File: src/rtl/muldiv_pkg.sv
// Shared encodings for the iterative HiLo multiply/divide engine.
package muldiv_pkg;

   typedef enum logic [1:0] {
      OP_MULT  = 2'b00,
      OP_MULTU = 2'b01,
      OP_DIV   = 2'b10,
      OP_DIVU  = 2'b11
   } op_e;

   typedef enum logic [1:0] {
      S_IDLE,
      S_RUN,
      S_WRITE
   } state_e;

   localparam logic [31:0] DIV0_LO = 32'hFFFFFFFF;

   function automatic logic op_is_div(input op_e op);
      return op[1];
   endfunction

   function automatic logic op_signed(input op_e op);
      return ~op[0];
   endfunction

endpackage

File: src/rtl/muldiv_step.sv
// One iteration of the engine: shift-add multiply or restoring divide.
// Multiply: acc = {partial high, multiplier}; divide: acc = {remainder, quotient}.
module muldiv_step
   import muldiv_pkg::*;
#(
   parameter int unsigned WIDTH = 32
) (
   input  op_e                  op,
   input  logic [2*WIDTH-1:0]   acc,
   input  logic [WIDTH-1:0]     operand,
   output logic [2*WIDTH-1:0]   acc_next
);

   logic [WIDTH:0]   sum;
   logic [WIDTH:0]   rem_s;
   logic [WIDTH-1:0] diff;

   // Next accumulator for either operation class.
   always_comb begin
      sum   = {1'b0, acc[2*WIDTH-1:WIDTH]} + (acc[0] ? {1'b0, operand} : {(WIDTH+1){1'b0}});
      rem_s = acc[2*WIDTH-1:WIDTH-1];
      // When the trial subtract succeeds the true difference is below the
      // divisor, so the low WIDTH bits hold it exactly.
      diff  = rem_s[WIDTH-1:0] - operand;
      if (op_is_div(op)) begin
         if (rem_s >= {1'b0, operand}) begin
            acc_next = {diff, acc[WIDTH-2:0], 1'b1};
         end else begin
            acc_next = {rem_s[WIDTH-1:0], acc[WIDTH-2:0], 1'b0};
         end
      end else begin
         acc_next = {sum, acc[WIDTH-1:1]};
      end
   end

endmodule

File: src/rtl/muldiv_sequencer.sv
// Multi-cycle MULT/MULTU/DIV/DIVU sequencer driving the HiLo write port.
module muldiv_sequencer
   import muldiv_pkg::*;
#(
   parameter int unsigned WIDTH = 32
) (
   input  logic                 Clk,
   input  logic                 Rst,
   input  logic                 Start,
   input  logic [1:0]           Op,
   input  logic [WIDTH-1:0]     A,
   input  logic [WIDTH-1:0]     B,
   output logic                 Stall,
   output logic                 Busy,
   output logic                 HiLoEn,
   output logic [2*WIDTH-1:0]   HiLoWrite,
   output logic                 Done,
   output logic                 DivByZero
);

   localparam int unsigned CW = $clog2(WIDTH);

   state_e               state, state_next;
   op_e                  op_in, op_q;
   logic                 sign_a, sign_b, div0_q;
   logic                 a_neg, b_neg, start_div0;
   logic [WIDTH-1:0]     a_mag, b_mag, opnd_q;
   logic [2*WIDTH-1:0]   acc, step_acc, fixed, hilo_q;
   logic [CW-1:0]        cnt;

   assign op_in      = op_e'(Op);
   assign a_neg      = op_signed(op_in) & A[WIDTH-1];
   assign b_neg      = op_signed(op_in) & B[WIDTH-1];
   assign a_mag      = a_neg ? -A : A;
   assign b_mag      = b_neg ? -B : B;
   assign start_div0 = op_is_div(op_in) && (B == '0);

   muldiv_step #(.WIDTH(WIDTH)) u_step (
      .op       (op_q),
      .acc      (acc),
      .operand  (opnd_q),
      .acc_next (step_acc)
   );

   // Sign fixup of the magnitude result; divide-by-zero result is preloaded.
   always_comb begin
      fixed = acc;
      if (div0_q) begin
         fixed = acc;
      end else if (op_is_div(op_q)) begin
         fixed[WIDTH-1:0]       = (sign_a ^ sign_b) ? -acc[WIDTH-1:0] : acc[WIDTH-1:0];
         fixed[2*WIDTH-1:WIDTH] = sign_a ? -acc[2*WIDTH-1:WIDTH] : acc[2*WIDTH-1:WIDTH];
      end else if (sign_a ^ sign_b) begin
         fixed = -acc;
      end
   end

   // Next state and per-state outputs.
   always_comb begin
      state_next = state;
      Stall      = 1'b0;
      Busy       = 1'b0;
      HiLoEn     = 1'b0;
      Done       = 1'b0;
      DivByZero  = 1'b0;
      HiLoWrite  = hilo_q;
      unique case (state)
         S_IDLE: begin
            if (Start) begin
               Stall      = 1'b1;
               state_next = start_div0 ? S_WRITE : S_RUN;
            end
         end
         S_RUN: begin
            Stall = 1'b1;
            Busy  = 1'b1;
            if (cnt == CW'(WIDTH - 1)) state_next = S_WRITE;
         end
         S_WRITE: begin
            Busy       = 1'b1;
            HiLoEn     = 1'b1;
            Done       = 1'b1;
            DivByZero  = div0_q;
            HiLoWrite  = fixed;
            state_next = S_IDLE;
         end
         default: state_next = S_IDLE;
      endcase
   end

   // State register.
   always_ff @(posedge Clk) begin
      if (Rst) state <= S_IDLE;
      else     state <= state_next;
   end

   // Operand latch, iteration datapath and HiLo hold register.
   always_ff @(posedge Clk) begin
      if (Rst) begin
         op_q   <= OP_MULT;
         sign_a <= 1'b0;
         sign_b <= 1'b0;
         div0_q <= 1'b0;
         opnd_q <= '0;
         acc    <= '0;
         cnt    <= '0;
         hilo_q <= '0;
      end else begin
         unique case (state)
            S_IDLE: begin
               if (Start) begin
                  op_q   <= op_in;
                  sign_a <= a_neg;
                  sign_b <= b_neg;
                  div0_q <= start_div0;
                  cnt    <= '0;
                  if (start_div0) begin
                     acc    <= {A, WIDTH'(DIV0_LO)};
                     opnd_q <= B;
                  end else if (op_is_div(op_in)) begin
                     acc    <= {{WIDTH{1'b0}}, a_mag};
                     opnd_q <= b_mag;
                  end else begin
                     acc    <= {{WIDTH{1'b0}}, b_mag};
                     opnd_q <= a_mag;
                  end
               end
            end
            S_RUN: begin
               acc <= step_acc;
               if (cnt != CW'(WIDTH - 1)) cnt <= cnt + 1'b1;
            end
            S_WRITE: hilo_q <= fixed;
            default: ;
         endcase
      end
   end

endmodule

File: config.mk
export PLATFORM = asap7
export DESIGN_NAME = muldiv_sequencer
export DESIGN_NICKNAME = d
export VERILOG_FILES = /design/src/rtl/muldiv_pkg.sv /design/src/rtl/muldiv_step.sv /design/src/rtl/muldiv_sequencer.sv
export SDC_FILE = /design/constraint.sdc
export NUM_CORES = 1
export LEC_CHECK = 0
export BUFFER_PORTS_ARGS = -buffer_cell BUFx2_ASAP7_75t_R
export CORE_ASPECT_RATIO = 1.4
export CORE_MARGIN = 1
export CORE_UTILIZATION = 67
export CORNER = BC
export DETAILED_ROUTE_END_ITERATION = 10
export GPL_TIMING_DRIVEN = 0
export PLACE_DENSITY = 0.89
export SLEW_MARGIN = 20
export SYNTH_ARGS = -nofsm -noshare
export SYNTH_HDL_FRONTEND = slang
export SYNTH_HIERARCHICAL = 1
export SYNTH_MINIMUM_KEEP_SIZE = 0
export SYNTH_SLANG_ARGS = --single-unit
File: constraint.sdc
# times in ps, capacitances in fF
create_clock -name Clk -period 1275 [get_ports Clk]
set_input_delay 191.25 -clock Clk [delete_from_list [all_inputs] [get_ports Clk]]
set_output_delay 191.25 -clock Clk [all_outputs]
set_load 0.5 [all_outputs]
After elaboration in Yosys (flattened, before gate mapping)
Index checks and enable logic that the tools add are counted.

Reductions and logical operators: 9. Equality and inequality tests: 7. Muxes and demuxes: 29. $lt $le $gt $ge: 1. Add/sub/neg operators: 8. Bitwise operators: 4.

Operators with widths (count): 64-bit 2-to-1 mux (8); 32-bit 2-to-1 mux (8); 32-bit negation (4); 64-bit case mux with 2 select lines (1); 64-bit negation (1); 32-bit by 33-bit adder with 33-bit output (1); 33-bit by 32-bit greater-or-equal comparator with 1-bit output (1); 32-bit logical NOT (1); 32-bit subtractor (1); 5-bit 2-to-1 mux (2); 5-bit case mux with 2 select lines (1); 2-bit 2-to-1 mux (3); 2-bit inequality test, second input constant (3); 2-bit AND reduction (3); 5-bit by 1-bit adder with 5-bit output, second input constant (1); 5-bit == test, second input constant (1); 5-bit inequality test, second input constant (1); 1-bit 2-to-1 mux (4); 2-bit case mux with 2 select lines (1); 3-bit AND reduction (1); 1-bit bitwise AND (2); 2-bit by 1-bit == test with 1-bit output, second input constant (1); 2-bit == test, second input constant (1); 2-bit logical NOT (1); 6 further kinds (6).

Input bits: 69. Register bits: 172. Word-level logic and storage cells: 67. Output and inout bits: 69.

Longest topological paths before layout
Gate-level depths: netlist of run 1.

Word-level depth: 7. Mapped depth: 20. Gate-level depth less buffers: 16.

By module
Netlist of run 1, hierarchy kept.

Modules (own cells, without submodules): muldiv_sequencer (cells an instance 1508, area each 184.612 um^2, seq. area each 50.155 um^2, instances 1); muldiv_step (cells an instance 944, area each 100.573 um^2, seq. area each 0.000 um^2, instances 1).

Worst setup path before layout of run 1
No wires, ideal clock.

Path kind: reg-to-reg. Start: reg acc[0]. End: reg acc[59]. Stages on the path, launching flop included: 21. Clock period less this slack: 515.0 ps. Path buffers: 5. Data arrival time: 508.7 ps. Data required time: 1268.7 ps. Setup slack: 760.0 ps. Setup time: 6.3 ps. Cells stage by stage: DFFHQNx1 > INVx1 > BUFx2 > BUFx2 > BUFx2 > BUFx2 > BUFx2 > NAND2x1 > FAx1 > MAJx2 > AO222x2 > AO22x1 > AO222x2 > AO221x1 > AND4x1 > OR3x1 > AOI22x1 > XOR2x2 > OA221x2 > AO222x2 > AND2x2.

Word-level cells in the longest chain between the ends: 4.

Ends and longest elaborated chain: start: declaration (line muldiv_sequencer.sv:28) `logic [2*WIDTH-1:0] acc, step_acc, fixed, hilo_q;`; start signal: assignment (line muldiv_sequencer.sv:118) `acc <= {A, WIDTH'(DIV0_LO)};`; start signal: assignment (line muldiv_sequencer.sv:121) `acc <= {{WIDTH{1'b0}}, a_mag};`; start signal: assignment (line muldiv_sequencer.sv:124) `acc <= {{WIDTH{1'b0}}, b_mag};`; 32-bit 2-to-1 mux (line muldiv_step.sv:20) `sum = {1'b0, acc[2*WIDTH-1:WIDTH]} + (acc[0] ? {1'b0, operand} : {(WIDTH+1){1'b0}});`; 32-bit by 33-bit adder with 33-bit output (line muldiv_step.sv:20); 64-bit 2-to-1 mux (line muldiv_step.sv:25) `if (op_is_div(op)) begin`; net step_acc[59] (line muldiv_sequencer.sv:28); 64-bit case mux with 2 select lines (line muldiv_sequencer.sv:109) `unique case (state)`.

The timed path passes the listed nets, and every way through them passes these cells. A chain may end at the register's enable or synchronous reset.

Worst setup path after layout of run 1
Start: reg acc[0]. End: reg acc[57].

The elaborated chain is that of the path after synthesis.

==> impl_metrics.toml, run 1 <==
[status]
status = "finished clean"

[synthesis]
synth.net_count = 2519
yosys_warnings = 33
synth.cell_area_um2 = 285
synthCells = 2448
synth_area_per_cell_um2 = 0.116

[critical_path]
reg2reg_depth = 20
rrSetupSlack_ps = 653
r2r-end = "acc[57]"
start_kind = "register"
critPathRequiredTime_ps = 1330
critPathKind = "reg -> reg"
endpoint_kind = "register"
slowest_delay_ps = 47
critPathArrivalTime_ps = 677
r2r_start = "acc[0]"
cp_cell_sequence = "INVx1 -> BUFx2 -> BUFx2 -> BUFx2 -> BUFx2 -> BUFx2 -> NAND2x1 -> FAx1 -> MAJx2 -> AO222x2 -> AO22x1 -> AO222x2 -> AO221x1 -> AO31x2 -> AOI211x1 -> OA21x2 -> XNOR2x2 -> AOI211x1 -> AO222x2 -> AND2x2"
path_buf_inv = 6
cpMostUsedCell = "BUFx2"
worstPathMaxFanout = 10
crit_family = "compound AO/OA/AOI/OAI gates"
cpMaxStageDelayCell = "DFFHQNx1"

[layout]
fin_area_um2 = 309
drive_gt1_share_pct = 50.4
layout_common_cells = "295 x BUFx2, 287 x AND2x2, 205 x XNOR2x2"
layout_commonest_cell = "BUFx2"
nets = 2675
antenna_cells = 0
syn2layout_area_growth_pct = 8.60
num-fill-cells = 2089

[clocking]
cts_buffers = 17
clk_latency_ps = 64
ctsRootBufferMaster = "BUFx8"
cts_resized = 0
clock_path_buffers = 2
cts_sinks = 171
cts_setup_buffers = 0
clkTransAtPathRegs_ps = 14
htreeDepth = 4
cts_tree = "done"
ctsHoldBuffers = 0

[sta]
tightest_slew_ps = 75.3
rsz0062_at_grt = "no"
relSlewSlack_pct = 76.5
fmax_ghz = 1.61
period_share_pct = 48.7
tns_ps = 0
period_needed_ps = 622
finalHoldViolations = 0
skew_ps = 7.75
drv_slew = 0
setup_viol = 0

[global_routing]
grtUsageTotal_pct = 19.4
grt_max_degree = 19
grt-ovfl-total = 0
grt_pass1_wl_um = 12400
grt_pass1_vias = 22500

[floorplan]
dieArea_um2 = 512
core_area_um2 = 423
initial_core_util_pct = 67.4
ios = 138
row_count = 90
die_h_um = 26.4
fp.dieW_um = 19.4

[power]
powerDensity_nw_per_um2 = 3010
power.leakage_nw = 230
irDropWorstVdd_mv = 1.63

[min_path]
hold_class = "reg -> reg"
hold-path-endpoint = "opnd_q[17]"
worstHoldPathCells = 1
min_from = "opnd_q[17]"

[drt]
first_iter_violations = 765
routed_wirelength_um = 8530
drt_first_pass_iters = 4
via_per_inst = 8.97
vias = 25100
postRouteAntennaNets = 0
route.detailed.drc = 0
routedWlPerCell_um = 3.05

[place]
port_buffers = 137
hpwl_um = 6880
gp_congestion = 0.685
dpl_cell_area_um2 = 300

[run]
drv_cap = 0
flip-flops by register name, indices dropped and copies added (netlist names):
register	flops
opnd_q	32
acc	64
op_q	1
div0_q	1
sign_a	1
sign_b	1
hilo_q	64
cnt	5
state	2
layer usage:
metal  track usage (%)  routed length, um  vias up  share of wire (%)
M1                   -                  -     8945                  -
M2                37.1               2390    13100                 28
M3                41.6               4260     2515                 50
M4                4.84               1130      495                 13
M5                10.6                720        4                8.4
M6                   0                  2        2              0.023
M7               0.272                 13        -               0.15
how the worst max path moves through the flow:
| stage | from | cells after the start | end | slack [ps] |
|---|---|---|---|---|
| 6_report | acc[0] | 20 | acc[57] | 653 |
| 5_1_grt | acc[0] | 20 | acc[57] | 649 |
| 4_1_cts | acc[0] | 20 | acc[57] | 671 |
| 3_5_place_dp | acc[0] | 20 | acc[57] | 674 |
| 3_3_place_gp | acc[0] | 20 | acc[57] | 680 |
| 2_1_floorplan | acc[0] | 20 | acc[59] | 760 |
cell type report:
| class | count | area, um2 | share of cell area [%] |
|---|---|---|---|
| buffer | 181 | 14.1 | 4.56 |
| tap | 180 | 5.25 | 1.70 |
| inverter | 197 | 8.62 | 2.79 |
| timing repair buffer | 137 | 9.99 | 3.23 |
| sequential | 171 | 49.9 | 16.1 |
| clock buffer | 18 | 5.74 | 1.86 |
| multi-input combinational | 1899 | 212 | 68.6 |
| clock inverter | 14 | 3.48 | 1.13 |
stage by stage:
step | setup slack, ps | util [%] | hold WS, ps | instances | power (mW)
2_1_floorplan | 760 | - | 34.0 | 2448 | 0.609
5_1_grt | 649 | 73.2 | 41.0 | 2797 | 0.943
3_3_place_gp | 680 | 71.0 | 40.6 | 2765 | 0.672
3_5_place_dp | 674 | 71.0 | 40.1 | 2765 | 0.677
6_report | 653 | 73.2 | 40.0 | 2797 | 0.929
4_1_cts | 671 | 73.2 | 40.9 | 2797 | 0.918
report_power, final:
part	internal (mW)	switching (mW)	leakage, nW	total [mW]
registers	0.224	0.0124	28.0	0.236
logic	0.220	0.225	195	0.445
clock network	0.141	0.106	7.23	0.247
total	0.585	0.344	230	0.929
(Power assumes the default switching activity.)
==> run 2, diff against run 1 <==
- ABC_AREA: unset -> 1
- CORE_UTILIZATION: 67 -> 57
- PLACE_DENSITY: 0.89 -> 0.8
- clock period: 1275 -> 530 ps (I/O delays scaled with it)
==> run 2 against run 1 <==
  * Clock skew increased by 0.34 ps
  * Combinational power increased to 2.7 times the previous value
  * Utilization decreased by 12 points
  * Via count increased by 11%
  * Hold slack improved by 5.8 ps
  * Count of clock-buffer cells in the layout increased by 2
==> impl_metrics.toml, run 2 <==
[status]
status = "finished clean"

[clocking]
cts_tree = "done"
cts_sinks = 171
cts_setup_buffers = 0
clk_latency_ps = 64
htreeDepth = 4
ctsHoldBuffers = 0
clock_path_buffers = 2
clkTransAtPathRegs_ps = 12
cts_buffers = 17
cts_resized = 0
ctsRootBufferMaster = "BUFx8"

[power]
p_sw_share_pct = 43.6
pwr-share-comb_pct = 50.9
switching_power_mw = 1.04
power.leakage_nw = 250
p_int_mw = 1.35
powerDensity_nw_per_um2 = 6620
power_frac_clock_pct = 25.8
power_frac_seq_pct = 23.3
irDropWorstVdd_mv = 4.14

[layout]
drive_gt1_share_pct = 26.3
layout_common_cells = "429 x INVx1, 423 x NAND2x1, 379 x NOR2x1"
antenna_cells = 0
fin_cells = 3541
syn2layout_area_growth_pct = 7.57
nets = 3387
layout_commonest_cell = "INVx1"
reg.largest.list = "acc x64, hilo_q x64, opnd_q x32"
num-fill-cells = 3356

[drt]
routedWlPerCell_um = 2.73
m4_length_um = 925
route.detailed.drc = 0
vias = 27700
drt-m2-wl_um = 2860
drt_first_pass_iters = 5
route.m3.wl_um = 5180
first_iter_violations = 470
via_per_inst = 7.84
routed_wirelength_um = 9670
postRouteAntennaNets = 0

[critical_path]
critPathRequiredTime_ps = 451
cpMaxStageDelayCell = "DFFHQNx1"
worstPathMaxFanout = 10
critPathArrivalTime_ps = 344
cp_cell_sequence = "INVx1 -> NOR2x2 -> INVx1 -> BUFx3 -> OA21x2 -> INVx1 -> AOI21x1 -> INVx1 -> AOI21x1 -> OAI21x1 -> NAND2x1 -> BUFx2"
start_kind = "register"
cpMostUsedCell = "INVx1"
slowest_delay_ps = 48
endpoint_kind = "primary output"
critPathKind = "reg -> out"

[synthesis]
yosys_warnings = 33
synth_area_per_cell_um2 = 0.106
synth.cell_area_um2 = 335
synth.net_count = 3232
synthCells = 3161

[run]
drv_cap = 0

[min_path]
hold_class = "reg -> reg"

[sta]
rsz0062_at_grt = "no"
drv_slew = 0
tightest_slew_ps = 86.2
relSlewSlack_pct = 73.1
period_share_pct = 79.9
skew_ps = 8.09
fmax_ghz = 2.36
setup_viol = 0
period_needed_ps = 424
finalHoldViolations = 0
tns_ps = 0

[floorplan]
row_count = 106
fp.dieW_um = 22.5
dieArea_um2 = 691
die_h_um = 30.7
initial_core_util_pct = 57.3
ios = 138
core_area_um2 = 586

[global_routing]
grtUsageTotal_pct = 16.8
grt_pass1_wl_um = 14100
grt_pass1_vias = 24800
grt-ovfl-total = 0
grt_max_degree = 19

[place]
dp.cells = 3509
port_buffers = 136
gp_congestion = 0.690
hpwl_um = 8340
## run 2: changes by cell type in the layout (fill, tap and decap cells not counted), sizes merged, moves of 66 or more
cell	before	now
XOR2	35	158
AOI21	26	285
XNOR2	213	27
NAND2	157	445
OR3	86	2
AND2	287	181
OA211	73	6
AND4	78	12
OAI21	47	285
NOR2	63	398
INV	202	447
## run 2: final timing paths
kind | startpoint | end | slack (ps) | depth (start not counted)
min reg2reg | cnt[1] | cnt[1] | 46 | 2
min | cnt[1] | cnt[1] | 46 | 2
max | div0_q | HiLoWrite[50] | 106 | 12
max reg2reg | acc[0] | acc[41] | 140 | 17
## run 2: routing by layer
metal  GRT usage, %  share of wire, %
M3             38.4                54
M5             7.79               7.3
M7                0                 0
M6                0                 0
M4             2.75               9.6
M2             31.7                30
## run 2: area by class of cell
type                       instances  area (um2)  share of cell area, %
sequential                       171        49.9                   13.8
buffer                           152        12.9                   3.58
clock buffer                      20        6.09                   1.69
clock inverter                    12        3.21                  0.889
inverter                         443        19.6                   5.44
timing repair buffer             136        9.91                   2.75
tap                              212        6.18                   1.71
multi-input combinational       2395         253                   70.1
## run 2: power by group through the flow
stage               sequential, mW  combinational, mW  clock, mW
floorplan                    0.567               1.03          0
global placement             0.573               1.19          0
detailed placement           0.573               1.19          0
CTS                          0.558               1.20      0.616
global route                 0.558               1.25      0.631
finish                       0.558               1.22      0.617
## run 2: through the flow
step | power [mW] | util, % | cell area (um2) | hold slack, ps | worst slack, ps
final | 2.39 | 61.6 | 361 | 45.8 | 106
after global placement | 1.76 | 60.0 | 352 | 44.4 | 158
after floorplan | 1.60 | - | 335 | 43.0 | 203
after CTS | 2.37 | 61.6 | 361 | 43.9 | 105
after global routing | 2.44 | 61.6 | 361 | 46.9 | 92.1
after detailed placement | 1.77 | 60.0 | 352 | 44.4 | 156
## run 2: critical path, delay by kind of cell (launching register included)
family,cells,cell delay (ps)
compound gates,4,59
simple gates,2,44
buf+inv,6,122
flops,1,48
==> run 3, diff against run 2 <==
- clock period: 530 -> 379 ps (I/O delays scaled with it)
==> run 3 against run 2 <==
  * Utilization grew 0.33 points
  * Power grew 41%
  * Sequential cell count is the same
  * Largest power group unchanged
==> impl_metrics.toml, run 3 (synthesis results as in run 2) <==
[status]
status = "finished clean"

[layout]
num-fill-cells = 3330
nets = 3401
reg.largest.list = "acc x64, hilo_q x64, opnd_q x32"
fin_cells = 3555
antenna_cells = 0
drive_gt1_share_pct = 27.3
layout_common_cells = "423 x INVx1, 420 x NAND2x1, 376 x NOR2x1"
layout_commonest_cell = "INVx1"
syn2layout_area_growth_pct = 8.14

[sta]
setup_viol = 0
relSlewSlack_pct = 71.9
skew_ps = 7.85
finalHoldViolations = 0
fmax_ghz = 2.70
tns_ps = 0
tightest_slew_ps = 89.9
period_needed_ps = 371
period_share_pct = 97.8
drv_slew = 0

[clocking]
cts_sinks = 171
htreeDepth = 4
clk_latency_ps = 64
ctsHoldBuffers = 0
cts_buffers = 17
cts_tree = "done"
clock_path_buffers = 2
ctsRootBufferMaster = "BUFx8"
clkTransAtPathRegs_ps = 12

[critical_path]
path_buf_inv = 6
cpMostUsedCell = "BUFx2"
crit_family = "buffers and inverters"
cpMaxStageDelayCell = "INVx1"
cp_cell_sequence = "BUFx3 -> INVx1 -> NOR2x2 -> AO21x1 -> BUFx2 -> BUFx2 -> BUFx3 -> BUFx2"
start_kind = "register"
slowest_delay_ps = 37
endpoint_kind = "primary output"
critPathKind = "reg -> out"
critPathRequiredTime_ps = 322
worstPathMaxFanout = 10
critPathArrivalTime_ps = 314

[power]
switching_power_mw = 1.47
p_int_mw = 1.90
power_frac_seq_pct = 23.3
powerDensity_nw_per_um2 = 9270
power.total_mw = 3.36
irDropWorstVdd_mv = 5.81
pwr-share-comb_pct = 51.1
power.leakage_nw = 253
p_sw_share_pct = 43.6
power_frac_clock_pct = 25.7

[drt]
first_iter_violations = 434
via_per_inst = 7.86
routed_wirelength_um = 9720
vias = 27900
routedWlPerCell_um = 2.73
drt_first_pass_iters = 4
route.detailed.drc = 0
postRouteAntennaNets = 0

[global_routing]
grt_max_degree = 20
grtUsageTotal_pct = 16.8
grt_pass1_vias = 24800
grt_pass1_wl_um = 14100
grt-ovfl-total = 0

[floorplan]
initial_core_util_pct = 57.3
dieArea_um2 = 691
core_area_um2 = 586
ios = 138
fp.dieW_um = 22.5
die_h_um = 30.7
row_count = 106

[place]
hpwl_um = 8340
port_buffers = 136
dp.cells = 3509
gp_congestion = 0.690

[min_path]
hold_class = "in -> reg"

[run]
drv_cap = 0
## run 3: repair_timing
action                                  in CTS  in global routing
setup buffers                                3                 12
gates resized for setup                      3                 17
pin swaps                                    2                 15
endpoints found under the setup margin      17                 32
## run 3: final timing paths
| kind | cells after the start | slack (ps) | to | startpoint |
|---|---|---|---|---|
| max | 8 | 8 | Stall | state[1] |
| min | 3 | 25 | acc[37] | A[5] |
| max reg2reg | 16 | 9 | acc[36] | acc[55] |
| min reg2reg | 2 | 45 | hilo_q[35] | hilo_q[35] |
## run 3: worst reg2reg max path, stage by stage, from the launching register on
cell and delay (ps):
DFFHQNx1 53, INVx1 41, XOR2x2 43, NOR2x1 18, NAND2x2 21, NOR2x2 16
NAND2x2 14, INVx2 6, NAND2x1 10, NAND2x1 13, AOI21x1 16, BUFx6f 22
BUFx12f 19, NOR2x1 16, OAI21x1 12, AO32x1 19, OA21x2 20
## run 3: metal layers
metal	part of all wire, %	GRT usage (%)	routed length [um]	vias to the layer above
M4	9.6	2.73	931	336
M6	0.010	0	1	2
M1	-	-	-	10500
M7	0	0	0	-
M3	54	38.4	5220	1982
M5	7.1	7.78	690	4
M2	30	31.8	2870	15100
## run 3: per-stage QoR
| stage | cell area [um2] | setup slack [ps] | util [%] | hold WS, ps |
|---|---|---|---|---|
| floorplan | 335 | 52.0 | - | 43.0 |
| global route | 363 | -0.364 | 61.9 | 24.4 |
| global placement | 352 | 7.42 | 60.0 | 44.4 |
| finish | 363 | 8.35 | 61.9 | 25.3 |
| CTS | 361 | -0.230 | 61.7 | 21.3 |
| detailed placement | 352 | 4.75 | 60.0 | 44.4 |
## run 3: power by group through the flow
| stage | Sequential (mW) | Clock, mW | Combinational (mW) |
|---|---|---|---|
| 6_report | 0.782 | 0.863 | 1.72 |
| 5_1_grt | 0.783 | 0.882 | 1.76 |
| 4_1_cts | 0.780 | 0.862 | 1.68 |
| 3_5_place_dp | 0.801 | 0 | 1.67 |
| 3_3_place_gp | 0.801 | 0 | 1.66 |
| 2_1_floorplan | 0.793 | 0 | 1.44 |
## run 3: layout make-up
class | count | area, um2 | share of cell area, %
well taps | 212 | 6.18 | 1.70
multi-input cells | 2395 | 254 | 69.9
clock buffers | 20 | 6.09 | 1.68
inverters | 443 | 19.7 | 5.44
plain buffers | 151 | 12.9 | 3.54
repair buffers | 151 | 11.2 | 3.09
clock inverters | 12 | 3.21 | 0.884
flip-flops and latches | 171 | 50.0 | 13.8
